`src/rtl/fire_sensor_conditioner.sv`:
```
// Flame-sensor front end: 2-FF synchroniser, bidirectional debounce, minimum
// alarm hold time, one-cycle fire/clear event pulses and a saturating event count.
module fire_sensor_conditioner #(
    parameter int DEBOUNCE_CYCLES = 1_000_000,
    parameter int HOLD_CYCLES     = 200_000_000,
    parameter bit ACTIVE_LOW_IN   = 1'b0
) (
    input  logic       clk,
    input  logic       rst_n,
    input  logic       sensor_in,
    output logic       fire_detect,
    output logic       fire_pulse,
    output logic       clear_pulse,
    output logic [7:0] fire_count,
    output logic [1:0] state
);

    // The hold counter must be able to hold HOLD_CYCLES itself, hence the +1.
    localparam int CNT_W  = (DEBOUNCE_CYCLES > 1) ? $clog2(DEBOUNCE_CYCLES) : 1;
    localparam int HOLD_W = (HOLD_CYCLES > 0) ? $clog2(HOLD_CYCLES + 1) : 1;
    localparam logic [CNT_W-1:0]  CNT_LAST  = CNT_W'(DEBOUNCE_CYCLES - 1);
    localparam logic [HOLD_W-1:0] HOLD_INIT = HOLD_W'(HOLD_CYCLES);

    typedef enum logic [1:0] {
        ST_SAFE   = 2'd0,
        ST_ARM    = 2'd1,
        ST_FIRE   = 2'd2,
        ST_DISARM = 2'd3
    } state_t;

    state_t              r_state;
    logic                r_sync1;
    logic                r_sync2;
    logic [CNT_W-1:0]    r_cnt;
    logic [HOLD_W-1:0]   r_hold;
    logic                r_fire_detect;
    logic                r_fire_pulse;
    logic                r_clear_pulse;
    logic [7:0]          r_fire_count;
    logic                w_p;

    assign w_p = sensor_in ^ ACTIVE_LOW_IN;

    always_ff @(posedge clk or negedge rst_n) begin
        if (!rst_n) begin
            r_state       <= ST_SAFE;
            r_sync1       <= 1'b0;
            r_sync2       <= 1'b0;
            r_cnt         <= '0;
            r_hold        <= '0;
            r_fire_detect <= 1'b0;
            r_fire_pulse  <= 1'b0;
            r_clear_pulse <= 1'b0;
            r_fire_count  <= 8'd0;
        end else begin
            r_sync1       <= w_p;
            r_sync2       <= r_sync1;
            r_fire_pulse  <= 1'b0;
            r_clear_pulse <= 1'b0;
            case (r_state)
                ST_SAFE: begin
                    if (r_sync2) begin
                        r_state <= ST_ARM;
                        r_cnt   <= '0;
                    end
                end
                ST_ARM: begin
                    if (!r_sync2) begin
                        r_state <= ST_SAFE;
                    end else if (r_cnt == CNT_LAST) begin
                        r_state       <= ST_FIRE;
                        r_hold        <= HOLD_INIT;
                        r_fire_detect <= 1'b1;
                        r_fire_pulse  <= 1'b1;
                        if (r_fire_count != 8'd255) begin
                            r_fire_count <= r_fire_count + 8'd1;
                        end
                    end else begin
                        r_cnt <= r_cnt + CNT_W'(1);
                    end
                end
                // The sensor is ignored until the hold time has fully elapsed.
                ST_FIRE: begin
                    if (r_hold != '0) begin
                        r_hold <= r_hold - HOLD_W'(1);
                    end else if (!r_sync2) begin
                        r_state <= ST_DISARM;
                        r_cnt   <= '0;
                    end
                end
                ST_DISARM: begin
                    if (r_sync2) begin
                        r_state <= ST_FIRE;
                    end else if (r_cnt == CNT_LAST) begin
                        r_state       <= ST_SAFE;
                        r_fire_detect <= 1'b0;
                        r_clear_pulse <= 1'b1;
                    end else begin
                        r_cnt <= r_cnt + CNT_W'(1);
                    end
                end
                default: r_state <= ST_SAFE;
            endcase
        end
    end

    assign fire_detect = r_fire_detect;
    assign fire_pulse  = r_fire_pulse;
    assign clear_pulse = r_clear_pulse;
    assign fire_count  = r_fire_count;
    assign state       = r_state;

endmodule

```
`config.mk`:
```
export PLATFORM = ihp-sg13g2
export DESIGN_NAME = fire_sensor_conditioner
export DESIGN_NICKNAME = d
export VERILOG_FILES = /design/src/rtl/fire_sensor_conditioner.sv
export SDC_FILE = /design/constraint.sdc
export NUM_CORES = 1
export LEC_CHECK = 0
export ABC_AREA = 1
export BUFFER_PORTS_ARGS = -buffer_cell sg13g2_buf_2
export CAP_MARGIN = 0
export CORE_MARGIN = 20
export CORE_UTILIZATION = 50
export CTS_CLUSTER_DIAMETER = 120
export CTS_CLUSTER_SIZE = 4
export DETAILED_ROUTE_END_ITERATION = 8
export PLACE_DENSITY = 0.68
export SLEW_MARGIN = 40
export SYNTH_ARGS = -nofsm -noshare
export SYNTH_HDL_FRONTEND = slang
export SYNTH_SLANG_ARGS = --single-unit
```
`constraint.sdc`:
```
create_clock -name clk -period 4.7 [get_ports clk]
set_input_delay 0.94 -clock clk [delete_from_list [all_inputs] [get_ports clk]]
set_output_delay 0.94 -clock clk [all_outputs]
set_load 0.1 [all_outputs]
```
==> out/results.txt, run 1 <==
n_diodes: 0
htree depth: 4
# IOs: 16
crit path launch type: register
Flop pwr share: 57.5%
Max Fanout on Critical Path: 8
commonest cells in the netlist: 78 x nand2_1, 72 x inv_1, 63 x dfrbpq_1
final core utilization: 57.4%
min Tclk post-route: 2.41 ns
row cnt: 28
Slew HR: 84.7%
P_sw: 0.276 mW
area leader, netlist: dfrbpq_1
Final Non-Filler Cells: 481
#FFs+latches synth: 63
total power: 1.32 mW
CTS Buf Count: 17
clock sinks: 63
clk slew on worst S/H paths: 0.03 ns
Yosys cell types: 27
Avg Inst Size Synth: 14.1 um2
Post-DP HPWL: 6.86 mm
CP peak stage delay: 0.22 ns
max-fanout violation count: 1
Arr. time, crit path: 2.62 ns
Hold Vio Cnt, Final: 0
vias in the first global route: 2811
largest cells by area after synthesis: dfrbpq_1 51%, nand2_1 9.3%, a21oi_1 6.7%, inv_1 6.4%, o21ai_1 5.9%
Post-Syn Area: 0.00610 mm2
critical-path cell list: nor2_2 -> nand4_1 -> nor3_2 -> nand3_1 -> nor3_2 -> nand3_1 -> nor3_2 -> nand3_1 -> nand2_2 -> nand2_2 -> buf_1 -> buf_1 -> buf_1 -> nor2_1 -> a21oi_1
Final setup viols: 0
Detailed Routing Iterations Pass 1: 4
tapcell count: 0
status: complete, but fails checks
VDD IR-drop max: 3.90 mV
Post-layout nets: 485
WP data required: 4.90 ns
Top FF cell, synth: dfrbpq_1
wire length on Metal3: 4.10 mm
Initial Utilization: 52.5%
Clock Latency Late Sink: 0.33 ns
leak pwr: 342 nW
Syn-to-layout area delta: 9.45%
Gates resized, CTS repair: 0
Placed Instances: 463
setup TNS: 0 ns
gp weighted congestion: 0.462
Yosys top cell area share: 50.6%
power density over the cells: 198 mW/mm2
fraction of layout cells with a size suffix above 1: 8.52%
failing checks: max-fanout violations
most common cell in the synthesized netlist: nand2_1
Port Buffer Count: 15
Sw Ratio: 20.9%
endpoint class of the critical path: register
CP max-delay cell: nand4_1
syn nets: 437
gr usage total: 6.00%
Top delay family on crit path: simple AND/OR/NAND/NOR gates
Metal4 wire len: 272 um
total grt overflow: 0
pins over their slew limit: 0
Max Clock Freq: 414 MHz
Max Cap Viol: 0
Metal2 wire length: 4.75 mm
setup bufs post-CTS: 0
Clk pwr share: 30.5%
CP bufs+invs: 3
fill count: 631
Slew @ Worst Pin: 0.383 ns
DRC violation total after the first TritonRoute iteration: 151
Die X: 150 um
Final period util: 51.3%
Comb pwr share: 12.0%
P_int: 1.04 mW
Die Y: 150 um
CORE AREA: 0.0116 mm2
Hold Buf Count CTS: 0
DR vias: 2817
Final ANT Viol Nets: 0
CTS tree: built
Hold Path Class: reg2reg
kind of critical path: reg2reg
initial antenna violation count: 0
register area share after synthesis: 50.6%
WL per Instance: 19.0 um
drt total wl: 9.12 mm
clk buf depth: 2
largest net degree at the start of global routing: 17
die area: 0.0226 mm2
Synth Instances: 434
DRC viols: 0
unrepaired setup endpoints after global routing: false
yosys warns: 1
clock skew: 0.0119 ns
global-route wire length before repair: 15.5 mm
root buffer cell: buf_4
Vias/cell: 5.86
==> logic make-up after synthesis <==
family / share of synthesized area, %
AND/OR/NAND/NOR: 26.2
flip-flops: 50.6
XOR/XNOR: 1.19
buffers and inverters: 8.92
AO/OA/AOI/OAI: 13.1
==> sequential cells by signal (all words and copies together), names as in the netlist <==
signal,cells
r_hold,28
r_cnt,20
fire_count,8
state,2
clear_pulse,1
fire_detect,1
fire_pulse,1
r_sync1,1
r_sync2,1
==> stage by stage <==
stage | area [um2] | worst slack [ns] | hold WS, ns
after floorplan | 6100 | 2.90 | 0.184
after global placement | 6280 | 2.39 | 0.191
after detailed placement | 6280 | 2.30 | 0.186
after CTS | 6680 | 2.28 | 0.201
after global routing | 6680 | 1.93 | 0.210
final | 6680 | 2.29 | 0.197
==> cell usage in the layout (no fill, tap or decap) <==
cell type / Yosys / layout
a221oi_1: 1 / 1
inv_2: 1 / 1
buf_2: 2 / 15
nor2b_1: 3 / 3
nor2_2: 1 / 1
xnor2_1: 4 / 4
a21oi_1: 45 / 45
and2_1: 4 / 4
nand3b_1: 2 / 2
xor2_1: 1 / 1
nand4_1: 11 / 11
nand2b_1: 8 / 8
a21oi_2: 1 / 1
nor3_1: 10 / 10
nand2_2: 3 / 3
dfrbpq_1: 63 / 63
nor2_1: 45 / 45
o21ai_1: 40 / 40
nand2_1: 78 / 78
buf_1: 5 / 26
nor3_2: 3 / 3
buf_4: 3 / 1
inv_1: 72 / 73
buf_8: 2 / 16
nand3_1: 21 / 21
nor4_1: 4 / 4
or2_1: 1 / 1
==> layer usage <==
layer	GRT usage (%)	up-vias	part of all wire, %
Metal1	-	1545	-
Metal2	14.7	1228	52
Metal3	9.82	44	45
Metal4	0.0414	0	3.0
Metal5	0	-	0
==> power by group through the flow <==
stage	Combinational [mW]	Clock [mW]	Sequential, mW
6_report	0.159	0.402	0.759
5_1_grt	0.178	0.433	0.761
4_1_cts	0.160	0.411	0.759
3_5_place_dp	0.159	0	0.767
3_3_place_gp	0.158	0	0.765
2_1_floorplan	0.0939	0	0.787
==> final timing paths <==
path	depth (start not counted)	end	slack, ns	startpoint
setup / recovery	15	r_hold[11]	2.29	r_hold[0]
hold / removal	0	r_sync2	0.20	r_sync1
setup reg to reg	15	r_hold[11]	2.29	r_hold[0]
hold reg to reg	0	r_sync2	0.20	r_sync1
max in group asynchronous	5	fire_count[4]	2.93	rst_n
min in group asynchronous	1	r_hold[16]	0.84	rst_n
==> layout make-up <==
type | count | area [um2] | share of cell area (%)
Timing Repair Buffer | 41 | 325 | 4.86
Multi-Input combinational cell | 286 | 2470 | 37.0
Inverter | 73 | 399 | 5.98
Clock inverter | 1 | 5.44 | 0.0815
Sequential cell | 63 | 3090 | 46.2
Clock buffer | 17 | 392 | 5.87
No activity file was read; power rests on OpenSTA's default activity.
==> run 2, diff against run 1 <==
ABC_AREA = 0   (was 1)
PLACE_DENSITY = 0.71   (was 0.68)
clock period = 2.2 ns   (was 4.7 ns; I/O delays follow)
==> run 2 against run 1 <==
The run still ends with max-fanout violations unresolved. Clock skew is 0.0079 ns lower. Synthesized cell count is 12% lower. Fmax grew 25%. Power is 90% higher. Sequential power up 110%. Via count up 2.4%. Final cell count decreased by 10%. Worst hold slack got worse by 0.0038 ns. Count of clock-buffer cells in the layout is the same. Largest cell class unchanged. Utilization up 0.26 points. Clock power grew 110%.
==> out/results.txt, run 2 <==
Final ANT Viol Nets: 0 (unchanged)
worst reg2reg endpoint: r_cnt[18]
R2R depth: 8 (-7)
Reg with most FFs: r_hold
WP depth: 8 (-7)
global-route wire length before repair: 16.5 mm (+6.2%)
setup bufs post-CTS: 0 (unchanged)
largest cells by area after synthesis: dfrbpq_1 50%, o21ai_1 7.5%, nand3_1 4.4%, nand2b_1 3.8%, nor2_1 3.7%
commonest non-fill, non-tap cell in the layout: dfrbpq_1
fill count: 626 (-0.79%)
post-synthesis compound-gate area fraction: 13.0% (-0.073 points)
status: complete, but fails checks
CP endpoint: r_cnt[18]
unrepaired setup endpoints after global routing: false
row cnt: 28 (unchanged)
Max Cap Viol: 0 (unchanged)
GR peak layer: Metal2
fraction of layout cells with a size suffix above 1: 9.93% (+1.4 points)
Die X: 151 um (+0.28%)
Place WS: 0.288 ns (-2.01 ns)
Hold Vio Cnt, Final: 0 (unchanged)
Synth Instances: 384 (-12%)
multi-input gate area in the final layout: 0.00277 mm2 (+12%)
Top delay family on crit path: simple AND/OR/NAND/NOR gates
Avg Inst Size Synth: 16.0 um2 (+14%)
register area: 0.00309 mm2 (unchanged)
commonest cells in the netlist: 63 x dfrbpq_1, 51 x o21ai_1, 31 x nor2_1
Simple-Gate Fraction of Synth Area: 29.3% (+3.1 points)
critical path startpoint: r_hold[22]
Post-DP HPWL: 7.36 mm (+7.3%)
clock sinks: 63 (unchanged)
max FFs per register: 28 (unchanged)
Final setup viols: 0 (unchanged)
Gates resized, CTS repair: 0 (unchanged)
setup TNS: 0 ns (unchanged)
WL per Instance: 22.8 um (+20%)
Post-Syn Area: 0.00615 mm2 (+0.77%)
kind of critical path: reg2reg
largest net degree at the start of global routing: 17 (unchanged)
area leader, netlist: dfrbpq_1
drt total wl: 9.88 mm (+8.3%)
most common cell in the synthesized netlist: dfrbpq_1
most frequent cells in the layout: 63 x dfrbpq_1, 51 x o21ai_1, 31 x nor2_1
mux cell area share after synthesis: 1.18% (+1.2 points)
Hold Path Stages: 0 (unchanged)
Top FF cell, synth: dfrbpq_1
Hold Path Class: reg2reg
#FFs+latches synth: 63 (unchanged)
Slew @ Worst Pin: 0.433 ns (+0.0503 ns)
critical-path cell list: nor4_2 -> nand4_1 -> or3_1 -> a221oi_1 -> buf_4 -> buf_2 -> nand4_1 -> nand3_1
Final Instance Area: 0.00674 mm2 (+0.90%)
CP peak stage delay: 0.35 ns (+0.13 ns)
CORE AREA: 0.0117 mm2 (+0.44%)
CP max-delay cell: a221oi_1
# IOs: 16 (unchanged)
CP bufs+invs: 2 (-1)
Detailed Routing Iterations Pass 1: 5 (+1)
largest family of logic cells by synthesized area: simple AND/OR/NAND/NOR gates
gr usage total: 6.34% (+0.34 points)
Post-layout nets: 437 (-9.9%)
clk buf depth: 2 (unchanged)
yosys warns: 1 (unchanged)
Slew HR: 82.7% (-2.0 points)
Clock Latency Late Sink: 0.33 ns (about the same)
min Tclk post-route: 1.92 ns (-0.488 ns)
VDD IR-drop max: 2.64 mV (-32%)
root buffer cell: buf_4
Metal3 GRT Util: 10.2% (+0.33 points)
Initial Utilization: 52.6% (+0.18 points)
WP data required: 2.41 ns (-2.49 ns)
Arr. time, crit path: 2.13 ns (-0.49 ns)
Port Buffer Count: 15 (unchanged)
crit path launch type: register
post-route worst setup slack: 0.275 ns (-2.01 ns)
GR Util Metal2: 15.9% (+1.2 points)
DRC viols: 0 (unchanged)
Die Y: 151 um (+0.28%)
Yosys top cell area share: 50.2% (-0.39 points)
GR Util Metal4: 0% (-0.041 points)
most frequent CP cell: nand4_1
Yosys cell types: 35 (+30%)
clk slew on worst S/H paths: 0.03 ns (about the same)
DR vias: 2886 (+2.4%)
endpoint class of the critical path: register
max-fanout violation count: 1 (unchanged)
Post-DP Area: 0.00634 mm2 (+0.95%)
gp weighted congestion: 0.496 (+7.3%)
Vias/cell: 6.67 (+14%)
htree depth: 4 (unchanged)
clock skew: 0.00398 ns (-0.00791 ns)
initial antenna violation count: 0 (unchanged)
DRC violation total after the first TritonRoute iteration: 158 (+4.6%)
reg2reg start: r_hold[22]
CTS tree: built
pins over their slew limit: 0 (unchanged)
total grt overflow: 0 (unchanged)
leak pwr: 347 nW (+1.4%)
register area share after synthesis: 50.2% (-0.39 points)
syn nets: 387 (-11%)
Max Clock Freq: 520 MHz (+25%)
Max Fanout on Critical Path: 8 (unchanged)
die area: 0.0228 mm2 (+0.57%)
vias in the first global route: 2856 (+1.6%)
tapcell count: 0 (unchanged)
n_diodes: 0 (unchanged)
Final period util: 87.5% (+36 points)
Hold Buf Count CTS: 0 (unchanged)
R2R setup slack: 0.28 ns (-2.01 ns)
XOR/XNOR share of the synthesized area: 1.42% (+0.23 points)
failing checks: max-fanout violations
power density over the cells: 372 mW/mm2 (+88%)
Syn-to-layout area delta: 9.59%
CTS Buf Count: 17 (unchanged)
-- run 2: cell types whose count changed after synthesis, moves of 11 or more --
cell | before | now
nand2b_1 | 8 | 26
inv_1 | 72 | 21
nand2_1 | 78 | 27
nor2_1 | 45 | 31
a21oi_1 | 45 | 18
o21ai_1 | 40 | 51
-- run 2: layer usage --
| layer | share of wire [%] | wire length (um) |
|---|---|---|
| Metal2 | 54 | 5330 |
| Metal3 | 43 | 4290 |
| Metal4 | 2.7 | 269 |
| Metal5 | 0 | 0 |
-- run 2: metrics by stage --
step | instances | hold slack [ns] | util [%] | power, mW
3_5_place_dp | 415 | 0.184 | 54.3 | 1.67
6_report | 433 | 0.193 | 57.7 | 2.51
3_3_place_gp | 415 | 0.184 | 54.3 | 1.67
4_1_cts | 433 | 0.180 | 57.7 | 2.53
2_1_floorplan | 384 | 0.184 | - | 1.64
5_1_grt | 433 | 0.165 | 57.7 | 2.58
-- run 2: cells by family after synthesis --
kind of cell           Yosys count
AND/OR/NAND/NOR                191
flip-flops                      63
XOR/XNOR                         6
buffers and inverters           37
AO/OA/AOI/OAI                   83
multiplexers                     4
-- run 2: final cells by class --
cell class	instances	area share, %
Sequential cell	63	45.8
Multi-Input combinational cell	284	41.0
Clock buffer	17	5.81
Timing Repair Buffer	47	5.60
Inverter	21	1.70
Clock inverter	1	0.0808
-- run 2: how the worst min path moves through the flow --
stage,to,from,slack [ns]
after floorplan,r_sync2,r_sync1,0.18
after global placement,r_sync2,r_sync1,0.18
after detailed placement,r_sync2,r_sync1,0.18
after CTS,r_sync1,sensor_in,0.18
after global routing,r_sync1,sensor_in,0.17
final,r_sync2,r_sync1,0.19
-- run 2: where the power goes --
| part | internal, mW | total, mW | switching (mW) |
|---|---|---|---|
| Sequential | 1.57 | 1.59 | 0.0135 |
| Combinational | 0.0242 | 0.0650 | 0.0408 |
| Clock | 0.548 | 0.854 | 0.306 |
-- run 2: worst register-to-register path, delay by kind of cell (launching register included) --
kind / cells / stage delay [ns]
AND/OR/NAND/NOR: 5 / 0.90
AO/OA/AOI/OAI: 1 / 0.35
buffers and inverters: 2 / 0.34
flip-flops: 1 / 0.23
==> run 3, diff against run 2 <==
CTS_BUF_LIST = sg13g2_buf_8   (was unset)
==> run 3 against run 2 <==
The run still ends with max-fanout violations unresolved. Flip-flop and latch count did not move. Register-to-register slack is essentially flat. Via count is 1.1% lower. Global-route usage about the same. Clock skew fell by 0.00079 ns. Sequential share of layout area decreased by 0.062 points. Worst hold slack worse by 0.0013 ns. Sequential power barely moved. Critical endpoint unchanged.
==> out/results.txt, run 3 (synthesized netlist as in run 2, its figures left out) <==
kind of critical path: reg2reg
crit path launch type: register
Port Buffer Count: 15 (unchanged)
Hold Vio Cnt, Final: 0 (unchanged)
max FFs per register: 28 (unchanged)
gp weighted congestion: 0.496 (unchanged)
WP data required: 2.30 ns (-0.11 ns)
Placed Instances: 415 (unchanged)
endpoint class of the critical path: register
clk buf depth: 2 (unchanged)
P_int: 2.16 mW (+0.72%)
CTS tree: built
DRC violation total after the first TritonRoute iteration: 186 (+18%)
Final setup viols: 0 (unchanged)
Die X: 151 um (unchanged)
reg2reg start: r_hold[22]
Slew @ Worst Pin: 0.433 ns (-0.000153 ns)
vias in the first global route: 2859 (+0.11%)
drt total wl: 9.87 mm (-0.18%)
total grt overflow: 0 (unchanged)
initial antenna violation count: 0 (unchanged)
setup TNS: 0 ns (unchanged)
Vias/cell: 6.59 (-1.1%)
gr usage total: 6.36% (+0.013 points)
Slew HR: 82.7% (about the same)
Comb pwr share: 2.6% (about the same)
Initial Utilization: 52.6% (unchanged)
CORE AREA: 0.0117 mm2 (unchanged)
critical path startpoint: r_hold[22]
Max Cap Viol: 0 (unchanged)
Max Clock Freq: 516 MHz (-0.70%)
Hold Path Class: reg2reg
WL per Instance: 22.8 um (-0.18%)
htree depth: 4 (unchanged)
DRC viols: 0 (unchanged)
Clk pwr share: 34.4% (+0.3 points)
largest net degree at the start of global routing: 17 (unchanged)
hold_sp: r_sync1
worst hold path endpoint: r_sync2
global-route wire length before repair: 16.5 mm (about the same)
CTS Buf Count: 17 (unchanged)
R2R depth: 8 (unchanged)
DR vias: 2855 (-1.1%)
most frequent cells in the layout: 63 x dfrbpq_1, 51 x o21ai_1, 31 x nor2_1
leak pwr: 346 nW (-0.24%)
power density over the cells: 374 mW/mm2 (+0.55%)
Final period util: 88.1% (+0.62 points)
unrepaired setup endpoints after global routing: false
worst reg2reg endpoint: r_cnt[18]
Sw Ratio: 14.4% (-0.028 points)
Syn-to-layout area delta: 9.73%
Final Non-Filler Cells: 433 (unchanged)
status: complete, but fails checks
Gates resized, CTS repair: 0 (unchanged)
R2R setup slack: 0.26 ns (about the same)
P_sw: 0.362 mW (+0.49%)
Hold Path Stages: 0 (unchanged)
tapcell count: 0 (unchanged)
Flop pwr share: 63.0% (-0.3 points)
VDD IR-drop max: 2.62 mV (-0.52%)
max-fanout violation count: 1 (unchanged)
root buffer cell: buf_8
Detailed Routing Iterations Pass 1: 4 (-1)
Hold Buf Count CTS: 0 (unchanged)
fraction of layout cells with a size suffix above 1: 9.93% (unchanged)
n_diodes: 0 (unchanged)
Die Y: 151 um (unchanged)
clk slew on worst S/H paths: 0.03 ns (about the same)
commonest non-fill, non-tap cell in the layout: dfrbpq_1
Reg with most FFs: r_hold
setup bufs post-CTS: 0 (unchanged)
Post-DP HPWL: 7.36 mm (unchanged)
failing checks: max-fanout violations
min Tclk post-route: 1.94 ns (+0.0136 ns)
die area: 0.0228 mm2 (unchanged)
row cnt: 28 (unchanged)
Clock Latency Late Sink: 0.22 ns (-0.11 ns)
clock sinks: 63 (unchanged)
# IOs: 16 (unchanged)
Max Fanout on Critical Path: 8 (unchanged)
Arr. time, crit path: 2.04 ns (-0.09 ns)
Post-layout nets: 437 (unchanged)
Final ANT Viol Nets: 0 (unchanged)
clock skew: 0.00319 ns (-0.000794 ns)
pins over their slew limit: 0 (unchanged)
-- run 3: cell count changes in the layout (fill, tap and decap cells not counted) --
cell   previous run  this run
buf_4             2         1
buf_8            16        17
-- run 3: worst max-delay path by stage --
stage,end,depth (start not counted)
3_5_place_dp,r_cnt[18],8
3_3_place_gp,r_cnt[18],8
4_1_cts,r_cnt[18],8
2_1_floorplan,fire_count[3],6
5_1_grt,r_cnt[18],8
6_report,r_cnt[18],8
-- run 3: area by class of cell --
class / count / area [um2]
sequential: 63 / 3090
multi-input combinational: 284 / 2770
clock inverter: 1 / 5.44
fill: 628 / 4940
clock buffer: 17 / 401
inverter: 21 / 114
timing repair buffer: 47 / 377
-- run 3: worst max-delay path, cell delays in order (launching register included) --
cell	delay, ns
dfrbpq_1	0.22
nor4_2	0.30
nand4_1	0.18
or3_1	0.24
a221oi_1	0.35
buf_4	0.22
buf_2	0.12
nand4_1	0.12
nand3_1	0.07
-- run 3: metrics by stage --
stage / setup slack, ns / hold slack (ns) / util (%) / area [um2] / power (mW)
5_1_grt: 0.141 / 0.194 / 57.8 / 6750 / 2.59
6_report: 0.262 / 0.192 / 57.8 / 6750 / 2.52
2_1_floorplan: 0.619 / 0.184 / - / 6150 / 1.64
3_3_place_gp: 0.407 / 0.184 / 54.3 / 6340 / 1.67
3_5_place_dp: 0.288 / 0.184 / 54.3 / 6340 / 1.67
4_1_cts: 0.283 / 0.192 / 57.8 / 6750 / 2.54
-- run 3: power groups by stage --
stage / Sequential (mW) / Combinational [mW] / Clock (mW)
floorplan: 1.60 / 0.0367 / 0
global placement: 1.60 / 0.0640 / 0
detailed placement: 1.60 / 0.0654 / 0
CTS: 1.59 / 0.0660 / 0.885
global route: 1.59 / 0.0721 / 0.930
finish: 1.59 / 0.0653 / 0.869
-- run 3: per-layer routing --
layer | GRT usage (%) | routed length, um
Metal2 | 15.9 | 5320
Metal3 | 10.2 | 4290
Metal5 | 0 | 0
Metal4 | 0 | 258
